===== config.mk =====
export PLATFORM = ihp-sg13g2
export DESIGN_NAME = rr_decode_arbiter
export DESIGN_NICKNAME = d
export VERILOG_FILES = /design/src/rtl/rr_decode_arbiter.sv
export SDC_FILE = /design/constraint.sdc
export NUM_CORES = 1
export LEC_CHECK = 0
export ABC_AREA = 0
export BUFFER_PORTS_ARGS = -buffer_cell sg13g2_buf_4
export CAP_MARGIN = 5
export CORE_MARGIN = 18
export CORE_UTILIZATION = 66
export DETAILED_ROUTE_END_ITERATION = 12
export PLACE_DENSITY = 0.95
export SYNTH_ARGS = -nofsm -noshare
export SYNTH_HDL_FRONTEND = slang
export SYNTH_SLANG_ARGS = --single-unit

===== constraint.sdc =====
create_clock -name clk -period 2.6 [get_ports clk]
set_input_delay 0.26 -clock clk [delete_from_list [all_inputs] [get_ports clk]]
set_output_delay 0.26 -clock clk [all_outputs]
set_load 0.005 [all_outputs]

===== src/rtl/rr_decode_arbiter.sv =====
// rr_decode_arbiter: 8-way round-robin arbiter for one shared resource.
// The winner is reported both as a 3-bit index and as a one-hot grant
// built by an enable-gated 3-to-8 decode. Ownership is bounded by a hold
// limit when others are waiting, and every grant is followed by one dead cycle.
`timescale 1ns/1ps

module rr_decode_arbiter #(
    parameter int NREQ     = 8,
    parameter int MAX_HOLD = 16
) (
    input  logic            clk,
    input  logic            rst,
    input  logic            en,
    input  logic [NREQ-1:0] req,
    output logic [NREQ-1:0] gnt,
    output logic [2:0]      gnt_idx,
    output logic            gnt_valid,
    output logic            preempt
);

    localparam logic [1:0] ST_IDLE  = 2'd0;
    localparam logic [1:0] ST_GRANT = 2'd1;
    localparam logic [1:0] ST_GAP   = 2'd2;

    // Last hcnt value an owner may reach before it must yield to a waiter.
    localparam logic [7:0] HOLD_LAST = 8'(MAX_HOLD - 1);

    logic [1:0]      state_q, state_d;
    logic [2:0]      ptr_q, ptr_d;
    logic [7:0]      hcnt_q, hcnt_d;
    logic [NREQ-1:0] gnt_q, gnt_d;
    logic [2:0]      idx_q, idx_d;
    logic            valid_q, valid_d;
    logic            preempt_q, preempt_d;

    logic [2:0]      win_idx;
    logic            win_found;
    logic [2:0]      cand;
    logic [NREQ-1:0] owner_mask;
    logic            others_waiting;

    // 3-to-8 decode; a low enable forces an all-zero vector.
    function automatic logic [NREQ-1:0] decode3to8(input logic [2:0] idx, input logic ena);
        logic [NREQ-1:0] onehot;
        onehot = '0;
        if (ena) begin
            onehot[idx] = 1'b1;
        end
        return onehot;
    endfunction

    // Rotated priority search: first requester at or after the pointer wins.
    always_comb begin
        // NOTE: every variable gets a default first so no path leaves it unassigned,
        // which would otherwise infer a latch.
        win_idx   = '0;
        win_found = 1'b0;
        cand      = '0;
        for (int k = 0; k < NREQ; k++) begin
            cand = ptr_q + 3'(k);
            if (!win_found && req[cand]) begin
                win_idx   = cand;
                win_found = 1'b1;
            end
        end
    end

    // Requests from anyone other than the current owner.
    always_comb begin
        owner_mask     = decode3to8(idx_q, 1'b1);
        others_waiting = |(req & ~owner_mask);
    end

    // Next-state logic for the IDLE / GRANT / GAP controller.
    always_comb begin
        state_d   = state_q;
        ptr_d     = ptr_q;
        hcnt_d    = hcnt_q;
        gnt_d     = gnt_q;
        idx_d     = idx_q;
        valid_d   = valid_q;
        preempt_d = 1'b0;

        case (state_q)
            ST_IDLE, ST_GAP: begin
                if (en && win_found) begin
                    idx_d   = win_idx;
                    gnt_d   = decode3to8(win_idx, 1'b1);
                    valid_d = 1'b1;
                    hcnt_d  = '0;
                    state_d = ST_GRANT;
                end else begin
                    gnt_d   = '0;
                    valid_d = 1'b0;
                    state_d = ST_IDLE;
                end
            end
            ST_GRANT: begin
                if (!en) begin
                    gnt_d   = '0;
                    valid_d = 1'b0;
                    ptr_d   = idx_q + 3'd1;
                    state_d = ST_IDLE;
                end else if (!req[idx_q]) begin
                    gnt_d   = '0;
                    valid_d = 1'b0;
                    ptr_d   = idx_q + 3'd1;
                    state_d = ST_GAP;
                end else if (hcnt_q == HOLD_LAST && others_waiting) begin
                    gnt_d     = '0;
                    valid_d   = 1'b0;
                    preempt_d = 1'b1;
                    ptr_d     = idx_q + 3'd1;
                    state_d   = ST_GAP;
                end else if (hcnt_q != HOLD_LAST) begin
                    // A lone owner saturates here and keeps the grant.
                    hcnt_d = hcnt_q + 8'd1;
                end
            end
            default: begin
                gnt_d   = '0;
                valid_d = 1'b0;
                state_d = ST_IDLE;
            end
        endcase
    end

    // State and output registers; reset wins over enable and requests.
    always_ff @(posedge clk) begin
        // NOTE: sequential state uses non-blocking assignments so every register
        // samples the pre-edge values regardless of statement order.
        if (rst) begin
            state_q   <= ST_IDLE;
            ptr_q     <= '0;
            hcnt_q    <= '0;
            gnt_q     <= '0;
            idx_q     <= '0;
            valid_q   <= 1'b0;
            preempt_q <= 1'b0;
        end else begin
            state_q   <= state_d;
            ptr_q     <= ptr_d;
            hcnt_q    <= hcnt_d;
            gnt_q     <= gnt_d;
            idx_q     <= idx_d;
            valid_q   <= valid_d;
            preempt_q <= preempt_d;
        end
    end

    assign gnt       = gnt_q;
    assign gnt_idx   = idx_q;
    assign gnt_valid = valid_q;
    assign preempt   = preempt_q;

endmodule


==> impl_metrics.tcl, run 1 <==
set metrics [dict create \
    status "finished clean" \
    cp_max_fo 7 \
    die_area_sq_um 14200 \
    yosysUniqueCellTypes 31 \
    worst_ep_arrival_time_ps 2270 \
    nets 396 \
    clk_latency_ps 200 \
    vias_per_cell 7.10 \
    highest-signal-layer "Metal5" \
    grt_pass1_wl_mm 15.6 \
    metal4WireLength_um 952 \
    well_tap_count 0 \
    post-route-drc-count 0 \
    cts_tree "built" \
    wl_metal2_mm 4.54 \
    detail-route-antenna-nets 0 \
    clk_pin_slew_ps 50 \
    wire_per_inst_um 24.6 \
    seq_area_frac_synth_pct 26.8 \
    crit_top_cell "a21o_1" \
    portBuffers 23 \
    period_minus_slack_ps 2190 \
    placed_area_sq_um 5050 \
    worstMarginPinSlew_ps 310 \
    grt_usage_pct 9.52 \
    h-tree-depth 2 \
    p_per_area_nw_per_um2 198 \
    critPathMaxStageDelay_ps 290 \
    worstPathCellList "buf_1 > mux2_1 > mux4_1 > nand2b_1 > nor4_2 > nor2_2 > a21o_1 > a221oi_1 > a21o_1" \
    synth_area_sq_um 4570 \
    cp_slowest_cell "mux4_1" \
    layout_common_cells "buf_1 (30), buf_4 (28), o21ai_1 (26), dfrbpq_1 (25), tiehi (25)" \
    firstDrtPassIters 4 \
    drive_above_1_share_pct 8.29 \
    rsz0062_at_grt "no" \
    finalSetupViolations 0 \
    power.leakage_uw 0.117 \
    dp_hpwl_mm 7.63 \
    clock-sinks 25 \
    gp_congestion 0.528 \
    cts_hold_repair.buffers 0 \
    final.fill_count 290 \
    metal3_length_mm 3.99 \
    grt_pass1_vias 2561 \
    critical_path_class "flop to flop" \
    crit_family "multiplexers" \
    die_width_um 119 \
    core_area_sq_um 6550 \
    grt_max_degree 9 \
    cp.required_ps 2680 \
    start_util_pct 69.7 \
    io_pins 24 \
    cts-buffers-inserted 5 \
    drv_fanout 0 \
    end_kind "flop" \
    final_common_cell "buf_1" \
    ys_seq_elements 25 \
    syn_to_final_growth_pct 12.4 \
    drv_cap 0 \
    startpoint_type "flop" \
    cts_resized 0 \
    root_buffer "buf_4" \
    postSynthAreaPerCell_sq_um 14.0 \
    drt-total-wl_mm 9.49 \
    hold_path_class "flop to flop" \
    diodes 0 \
    design_area_sq_um 5130 \
    grt_overflow 0 \
    ys_warn_count 1 \
    clock_skew_ps 6.36 \
    antenna_found_initial 0 \
    die_h_um 119 \
    drt_iter0_markers 268 \
    fmax_mhz 456 \
    hold_viol 0 \
    tns_ps 0 \
    vias 2741 \
    postCtsSetupBuffers 0 \
    vdd_drop_max_uv 2100 \
    syn_inst 326 \
    cts_buffer_depth 2 \
    timing.final.crit_share_pct 84.4 \
    maxSlewViolCount 0 \
    slew_headroom_pct 87.7 \
    rows 21 \
    crit_buf_inv 1 \
]
==> logic make-up (layout without fill, tap and decap cells) <==
group | Yosys count | count (layout) | synth area share (%)
DFF | 25 | 25 | 26.8
muxes | 26 | 26 | 14.3
other | 1 | 25 | 0.159
AOI/OAI and AO/OA | 82 | 82 | 19.5
xor gates and xnor gates | 7 | 7 | 2.22
buffers and inverters | 39 | 75 | 7.11
and+or+nand+nor | 146 | 146 | 29.9
==> power by group <==
group / switching, uW / internal (uW)
Clock: 88.2 / 74.7
Sequential: 11.1 / 537
Combinational: 172 / 133
Total: 271 / 745
==> metal layers <==
layer   global-route usage, %  vias up
Metal5                      0        -
Metal4                  0.369        4
Metal3                   14.0      203
Metal2                   25.2     1234
Metal1                      -     1300
==> final cells by class <==
type	count	area [sq um]	area share (%)
Clock buffer	5	72.6	1.41
Inverter	14	76.2	1.48
Timing Repair Buffer	53	552	10.7
Clock inverter	3	16.3	0.318
Multi-Input combinational cell	261	3010	58.7
Tie cell	25	181	3.53
Sequential cell	25	1220	23.9
==> tightest hold or removal path, cell delays in order, from the launching register on <==
cell and delay [ps]:
dfrbpq_1 180, nand2_1 40, o21ai_1 40
==> Yosys cell counts <==
library cell	n	share of area [%]
nand2b_1	11	2.2
inv_1	14	1.7
nor2_2	1	0.24
nand3_1	6	1.2
a21oi_1	16	3.2
mux2_1	17	6.8
tiehi	1	0.16
dfrbpq_1	25	27
mux4_1	9	7.5
o21ai_1	26	5.2
nor4_1	8	1.9
nor2b_1	14	2.8
a22oi_1	9	2.1
a21oi_2	1	0.32
nand2_1	22	3.5
nor2_1	22	3.5
buf_2	7	1.4
xnor2_1	7	2.2
nor4_2	2	0.95
nor3_1	12	2.4
a221oi_1	10	3.2
nand3b_1	5	1.4
or3_1	7	1.9
and2_1	14	2.8
and3_1	5	1.4
buf_1	13	2.1
a21o_1	20	5.6
or2_1	7	1.4
buf_4	3	0.95
nand4_1	10	2.4
buf_8	2	1.0
==> stage by stage <==
stage | hold slack, ps | power, uW | worst slack, ps | utilization [%] | instances
floorplan | 270 | 775 | 905 | - | 350
global placement | 278 | 839 | 605 | 77.0 | 378
detailed placement | 280 | 851 | 498 | 77.0 | 378
CTS | 290 | 1010 | 476 | 78.3 | 386
global route | 297 | 1060 | 299 | 78.3 | 386
finish | 297 | 1020 | 406 | 78.3 | 386
==> sequential cells by signal, summed over array words and instances, names as in the netlist <==
register / count
gnt: 8
hcnt_q: 8
gnt_idx: 3
ptr_q: 3
state_q: 2
preempt: 1
==> final timing paths <==
path,start,to,slack [ps],cells after the start
setup / recovery,ptr_q[1],gnt[3],410,9
hold / removal,gnt[1],gnt[1],300,2
setup reg to reg,ptr_q[1],gnt[3],410,9
hold reg to reg,gnt[1],gnt[1],300,2
No activity file was read; power rests on OpenSTA's default activity.
==> inputs of run 2 (changes only) <==
CORE_ASPECT_RATIO = 0.5   (was unset)
CORE_UTILIZATION = 56   (was 66)
PLACE_DENSITY = 0.86   (was 0.95)
clock period = 1.81 ns   (was 2.6 ns; I/O delays follow)
==> run 2 against run 1 <==
Core utilization fell by 5.9 points. Non-clock buffer count rose by 39. Global-route usage fell by 1.6 points. Clock skew rose by 4.3 ps. Hold slack got worse by 65 ps. Via count rose by 3.1%. Count of clock-buffer cells in the layout did not move. Sequential share of layout area fell by 1.8 points. Largest cell class unchanged.
==> impl_metrics.tcl, run 2 (synthesis gave the netlist of run 1 again) <==
set metrics [dict create \
    status "finished clean" \
    die_h_um 99.9 \
    drt_iter0_markers 327 \
    final.fill_count 341 \
    p_total_uw 1520 \
    cts-buffers-inserted 5 \
    hp-start "rst" \
    grt_pass1_vias 2613 \
    rsz0062_at_grt "yes" \
    well_tap_count 0 \
    clk_latency_ps 200 \
    root_buffer "buf_4" \
    syn_to_final_growth_pct 22.0 \
    start_util_pct 59.4 \
    final_util_pct 72.5 \
    rows 16 \
    layout_common_cells "buf_1 (50), buf_4 (29), o21ai_1 (26), tiehi (25)" \
    firstDrtPassIters 4 \
    reg2reg_to "gnt[7]" \
    rrSetupSlack_ps 10 \
    diodes 0 \
    reg2reg_from "ptr_q[1]" \
    vias 2827 \
    hold_path_class "input port to flop" \
    wire_per_inst_um 23.2 \
    worst_ep_arrival_time_ps 1890 \
    preCtsSetupSlack_ps -119 \
    cp-startpoint "ptr_q[1]" \
    critical_path_class "flop to flop" \
    dp_hpwl_mm 7.67 \
    grt_pass1_wl_mm 15.5 \
    portBuffers 23 \
    finalWorstSetupSlack_ps 10.2 \
    vias_per_cell 6.65 \
    power.leakage_uw 0.170 \
    final_common_cell "buf_1" \
    nets 435 \
    p_per_area_nw_per_um2 273 \
    finalSetupViolations 0 \
    timing.final.crit_share_pct 99.4 \
    h-tree-depth 2 \
    drv_fanout 0 \
    worstMarginPinSlew_ps 279 \
    worstSetupEndpoint "gnt[7]" \
    fin_cells 425 \
    maxSlewViolCount 0 \
    fmax_mhz 556 \
    cts_buffer_depth 2 \
    grt_max_degree 9 \
    period_minus_slack_ps 1800 \
    antenna_found_initial 0 \
    drv_cap 0 \
    end_kind "flop" \
    core_area_sq_um 7690 \
    slew_headroom_pct 88.9 \
    grt_usage_pct 7.97 \
    die_area_sq_um 16400 \
    gp_congestion 0.518 \
    post-route-drc-count 0 \
    top_usage_layer "Metal2" \
    placed_area_sq_um 5170 \
    drt-total-wl_mm 9.87 \
    die_width_um 164 \
    use_metal2_pct 20.6 \
    grt_overflow 0 \
    rr_worst_depth 10 \
    clock-sinks 25 \
    drive_above_1_share_pct 16.2 \
    detail-route-antenna-nets 0 \
    metal3_usage_pct 12.1 \
    cts_tree "built" \
    clk_pin_slew_ps 60 \
    cp_max_fo 6 \
    design_area_sq_um 5570 \
    hold_viol 0 \
    cp.required_ps 1900 \
    grt_use_metal4_pct 0.444 \
    vdd_drop_max_uv 9810 \
    dp.cells 394 \
    startpoint_type "flop" \
    holdPathStages 3 \
    io_pins 24 \
    clock_skew_ps 10.6 \
]
-- run 2: changes by cell type in the layout (fill, tap and decap cells not counted), moves of 3 or more --
cell      delta
buf_8        +3
a21oi_1      -3
dfrbpq_1     -3
buf_2       +15
buf_1       +20
dfrbpq_2     +3
a21oi_2      +3
-- run 2: worst min path at each step --
stage | to | slack, ps
floorplan | gnt[1] | 270
global route | state_q[1] | 230
CTS | state_q[1] | 220
detailed placement | gnt[5] | 280
finish | hcnt_q[2] | 230
global placement | gnt[1] | 280
-- run 2: layout make-up --
type / count / area [sq um] / area share [%]
timing repair buffer: 92 / 918 / 16.5
sequential: 25 / 1230 / 22.1
clock buffer: 5 / 72.6 / 1.30
inverter: 14 / 78.0 / 1.40
clock inverter: 3 / 16.3 / 0.293
tie: 25 / 181 / 3.26
multi-input combinational: 261 / 3080 / 55.2
-- run 2: critical path, stage by stage, from the launching register on --
cell and delay (ps):
dfrbpq_2 250, buf_8 100, mux2_1 180, mux4_1 270
nand2b_1 120, nor4_2 130, buf_2 130, nor4_1 50
a21o_1 110, a221oi_1 190, a21o_1 150
-- run 2: routing by layer --
layer | vias up | wire length [um] | share of wire [%]
Metal1 | 1382 | - | -
Metal2 | 1235 | 4550 | 46
Metal3 | 206 | 4350 | 44
Metal4 | 4 | 957 | 9.7
Metal5 | - | 12 | 0.12
-- run 2: power breakdown --
group | internal, uW | total [uW] | switching (uW)
Clock | 107 | 238 | 130
Combinational | 237 | 497 | 260
Sequential | 772 | 790 | 17.4
Total | 1120 | 1520 | 408
-- run 2: stage by stage --
| stage | hold WS, ps | setup TNS [ps] |
|---|---|---|
| 4_1_cts | 224 | 0 |
| 3_5_place_dp | 285 | -161 |
| 2_1_floorplan | 270 | 0 |
| 6_report | 232 | 0 |
| 5_1_grt | 228 | -708 |
| 3_3_place_gp | 276 | 0 |
-- run 2: timing repair --
action,4_1_cts,5_1_grt
endpoints found under the setup margin,9,19
gates resized for setup,2,33
setup buffers,3,21
pin swaps,4,29
hold endpoints to repair,0,0
hold buffers,0,0
==> inputs of run 3 (changes only) <==
CORE_ASPECT_RATIO = unset   (was 0.5)
CORE_UTILIZATION = 62   (was 56)
PLACE_DENSITY = 0.9   (was 0.86)
RECOVER_POWER = 50   (was unset)
clock period = 1.8 ns   (was 1.81 ns; I/O delays follow)
==> run 3 against run 2 <==
The run now ends with negative setup slack unresolved. Sequential cell count stayed put. Sequential share of layout area is 0.63 points lower. Total power is 2.9% higher. Count of clock-buffer cells in the layout stayed put. Cell count is 4.7% higher. Critical path depth is 2 higher.
==> impl_metrics.tcl, run 3 (synthesis gave the netlist of run 1 again) <==
set metrics [dict create \
    status "finished with violations" \
    violations "negative setup slack" \
    cts_tree "built" \
    drv_fanout 0 \
    use_metal2_pct 24.5 \
    grt_overflow 0 \
    vias 3001 \
    clk_latency_ps 200 \
    fin_cells 445 \
    drt_iter0_markers 209 \
    cts-buffers-inserted 5 \
    hold_viol 0 \
    vdd_drop_max_uv 2560 \
    grt_usage_pct 9.35 \
    final_common_cell "buf_1" \
    well_tap_count 0 \
    portBuffers 23 \
    worstMarginPinSlew_ps 286 \
    power.leakage_uw 0.129 \
    antenna_found_initial 0 \
    cp_slowest_cell "mux4_1" \
    firstDrtPassIters 4 \
    design_area_sq_um 5730 \
    crit_top_cell "buf_1" \
    dp.cells 407 \
    placed_area_sq_um 5310 \
    end_kind "flop" \
    critPathMaxStageDelay_ps 250 \
    cp_max_fo 8 \
    worst_ep_arrival_time_ps 1940 \
    nets 455 \
    finalSetupViolations 7 \
    seqCellArea_sq_um 1230 \
    p_total_uw 1570 \
    h-tree-depth 2 \
    cts_buffer_depth 2 \
    critical_path_class "flop to flop" \
    finalWorstSetupSlack_ps -78.0 \
    maxSlewViolCount 0 \
    crit_family "buffers and inverters" \
    post-route-drc-count 0 \
    drive_above_1_share_pct 12.1 \
    wire_per_inst_um 24.0 \
    layout_common_cells "buf_1 (70), o21ai_1 (26), tiehi (25), dfrbpq_1 (23), nand2_1 (22)" \
    drv_cap 0 \
    root_buffer "buf_4" \
    die_width_um 122 \
    rsz0062_at_grt "yes" \
    die_area_sq_um 14800 \
    rows 22 \
    final_util_pct 80.6 \
    p_per_area_nw_per_um2 274 \
    startpoint_type "flop" \
    detail-route-antenna-nets 0 \
    top_usage_layer "Metal2" \
    hold_path_class "input port to flop" \
    core_area_sq_um 7110 \
    grt_pass1_wl_mm 16.0 \
    cp.required_ps 1860 \
    grt_use_metal4_pct 0 \
    timing.final.crit_share_pct 104 \
    grt_max_degree 9 \
    metal3_usage_pct 14.1 \
    crit_buf_inv 6 \
    gp_congestion 0.502 \
    clk_pin_slew_ps 50 \
    clock-sinks 25 \
    dp_hpwl_mm 7.76 \
    io_pins 24 \
    slew_headroom_pct 88.6 \
    worstPathCellList "buf_8 > mux2_1 > mux4_1 > buf_1 > buf_1 > buf_1 > buf_1 > a21oi_2 > buf_2 > and3_1 > a22oi_1 > o21ai_1" \
    final.fill_count 265 \
    clock_skew_ps 5.29 \
    diodes 0 \
    fmax_mhz 532 \
    drt-total-wl_mm 10.7 \
    vias_per_cell 6.74 \
    grt_pass1_vias 2701 \
    start_util_pct 64.3 \
    tns_ps -313 \
    multiInputGateArea_sq_um 3070 \
    syn_to_final_growth_pct 25.4 \
    die_h_um 122 \
    period_minus_slack_ps 1880 \
]
==> run 3: cell type report <==
cell class | instances | area share [%]
multi-input cells | 261 | 53.6
inverters | 14 | 1.33
flip-flops and latches | 25 | 21.4
clock inverters | 3 | 0.285
tie cells | 25 | 3.17
repair buffers | 112 | 18.9
clock buffers | 5 | 1.27
==> run 3: worst paths after layout <==
kind	startpoint	endpoint	slack [ps]	cells past startpoint
max	ptr_q[1]	gnt[6]	-80	12
min	rst	state_q[1]	220	3
max reg2reg	ptr_q[1]	gnt[6]	-80	12
min reg2reg	gnt[5]	gnt[5]	290	2
==> run 3: power by group <==
part | internal [uW] | switching (uW)
combinational | 252 | 283
sequential | 776 | 16.3
clock | 108 | 133
total | 1140 | 432
==> run 3: per-stage QoR <==
| stage | setup WS (ps) | hold slack, ps |
|---|---|---|
| 6_report | -78.0 | 218 |
| 4_1_cts | 13.0 | 206 |
| 3_5_place_dp | -113 | 281 |
| 3_3_place_gp | -26.9 | 276 |
| 2_1_floorplan | 150 | 270 |
| 5_1_grt | -189 | 211 |
==> run 3: per-layer routing <==
layer	vias to the layer above	wire length, um
Metal5	-	35
Metal4	4	840
Metal3	187	4370
Metal2	1388	5450
Metal1	1422	-
==> run 3: what timing repair did <==
action / CTS / global route
hold buffers: 0 / 0
gates resized for setup: 4 / 23
pin swaps: 3 / 25
setup endpoints to repair: 9 / 17
setup buffers: 2 / 32
==> run 3: worst min-delay path: stages <==
cell and delay (ps):
buf_4 70, nor3_1 60, nor2b_1 70
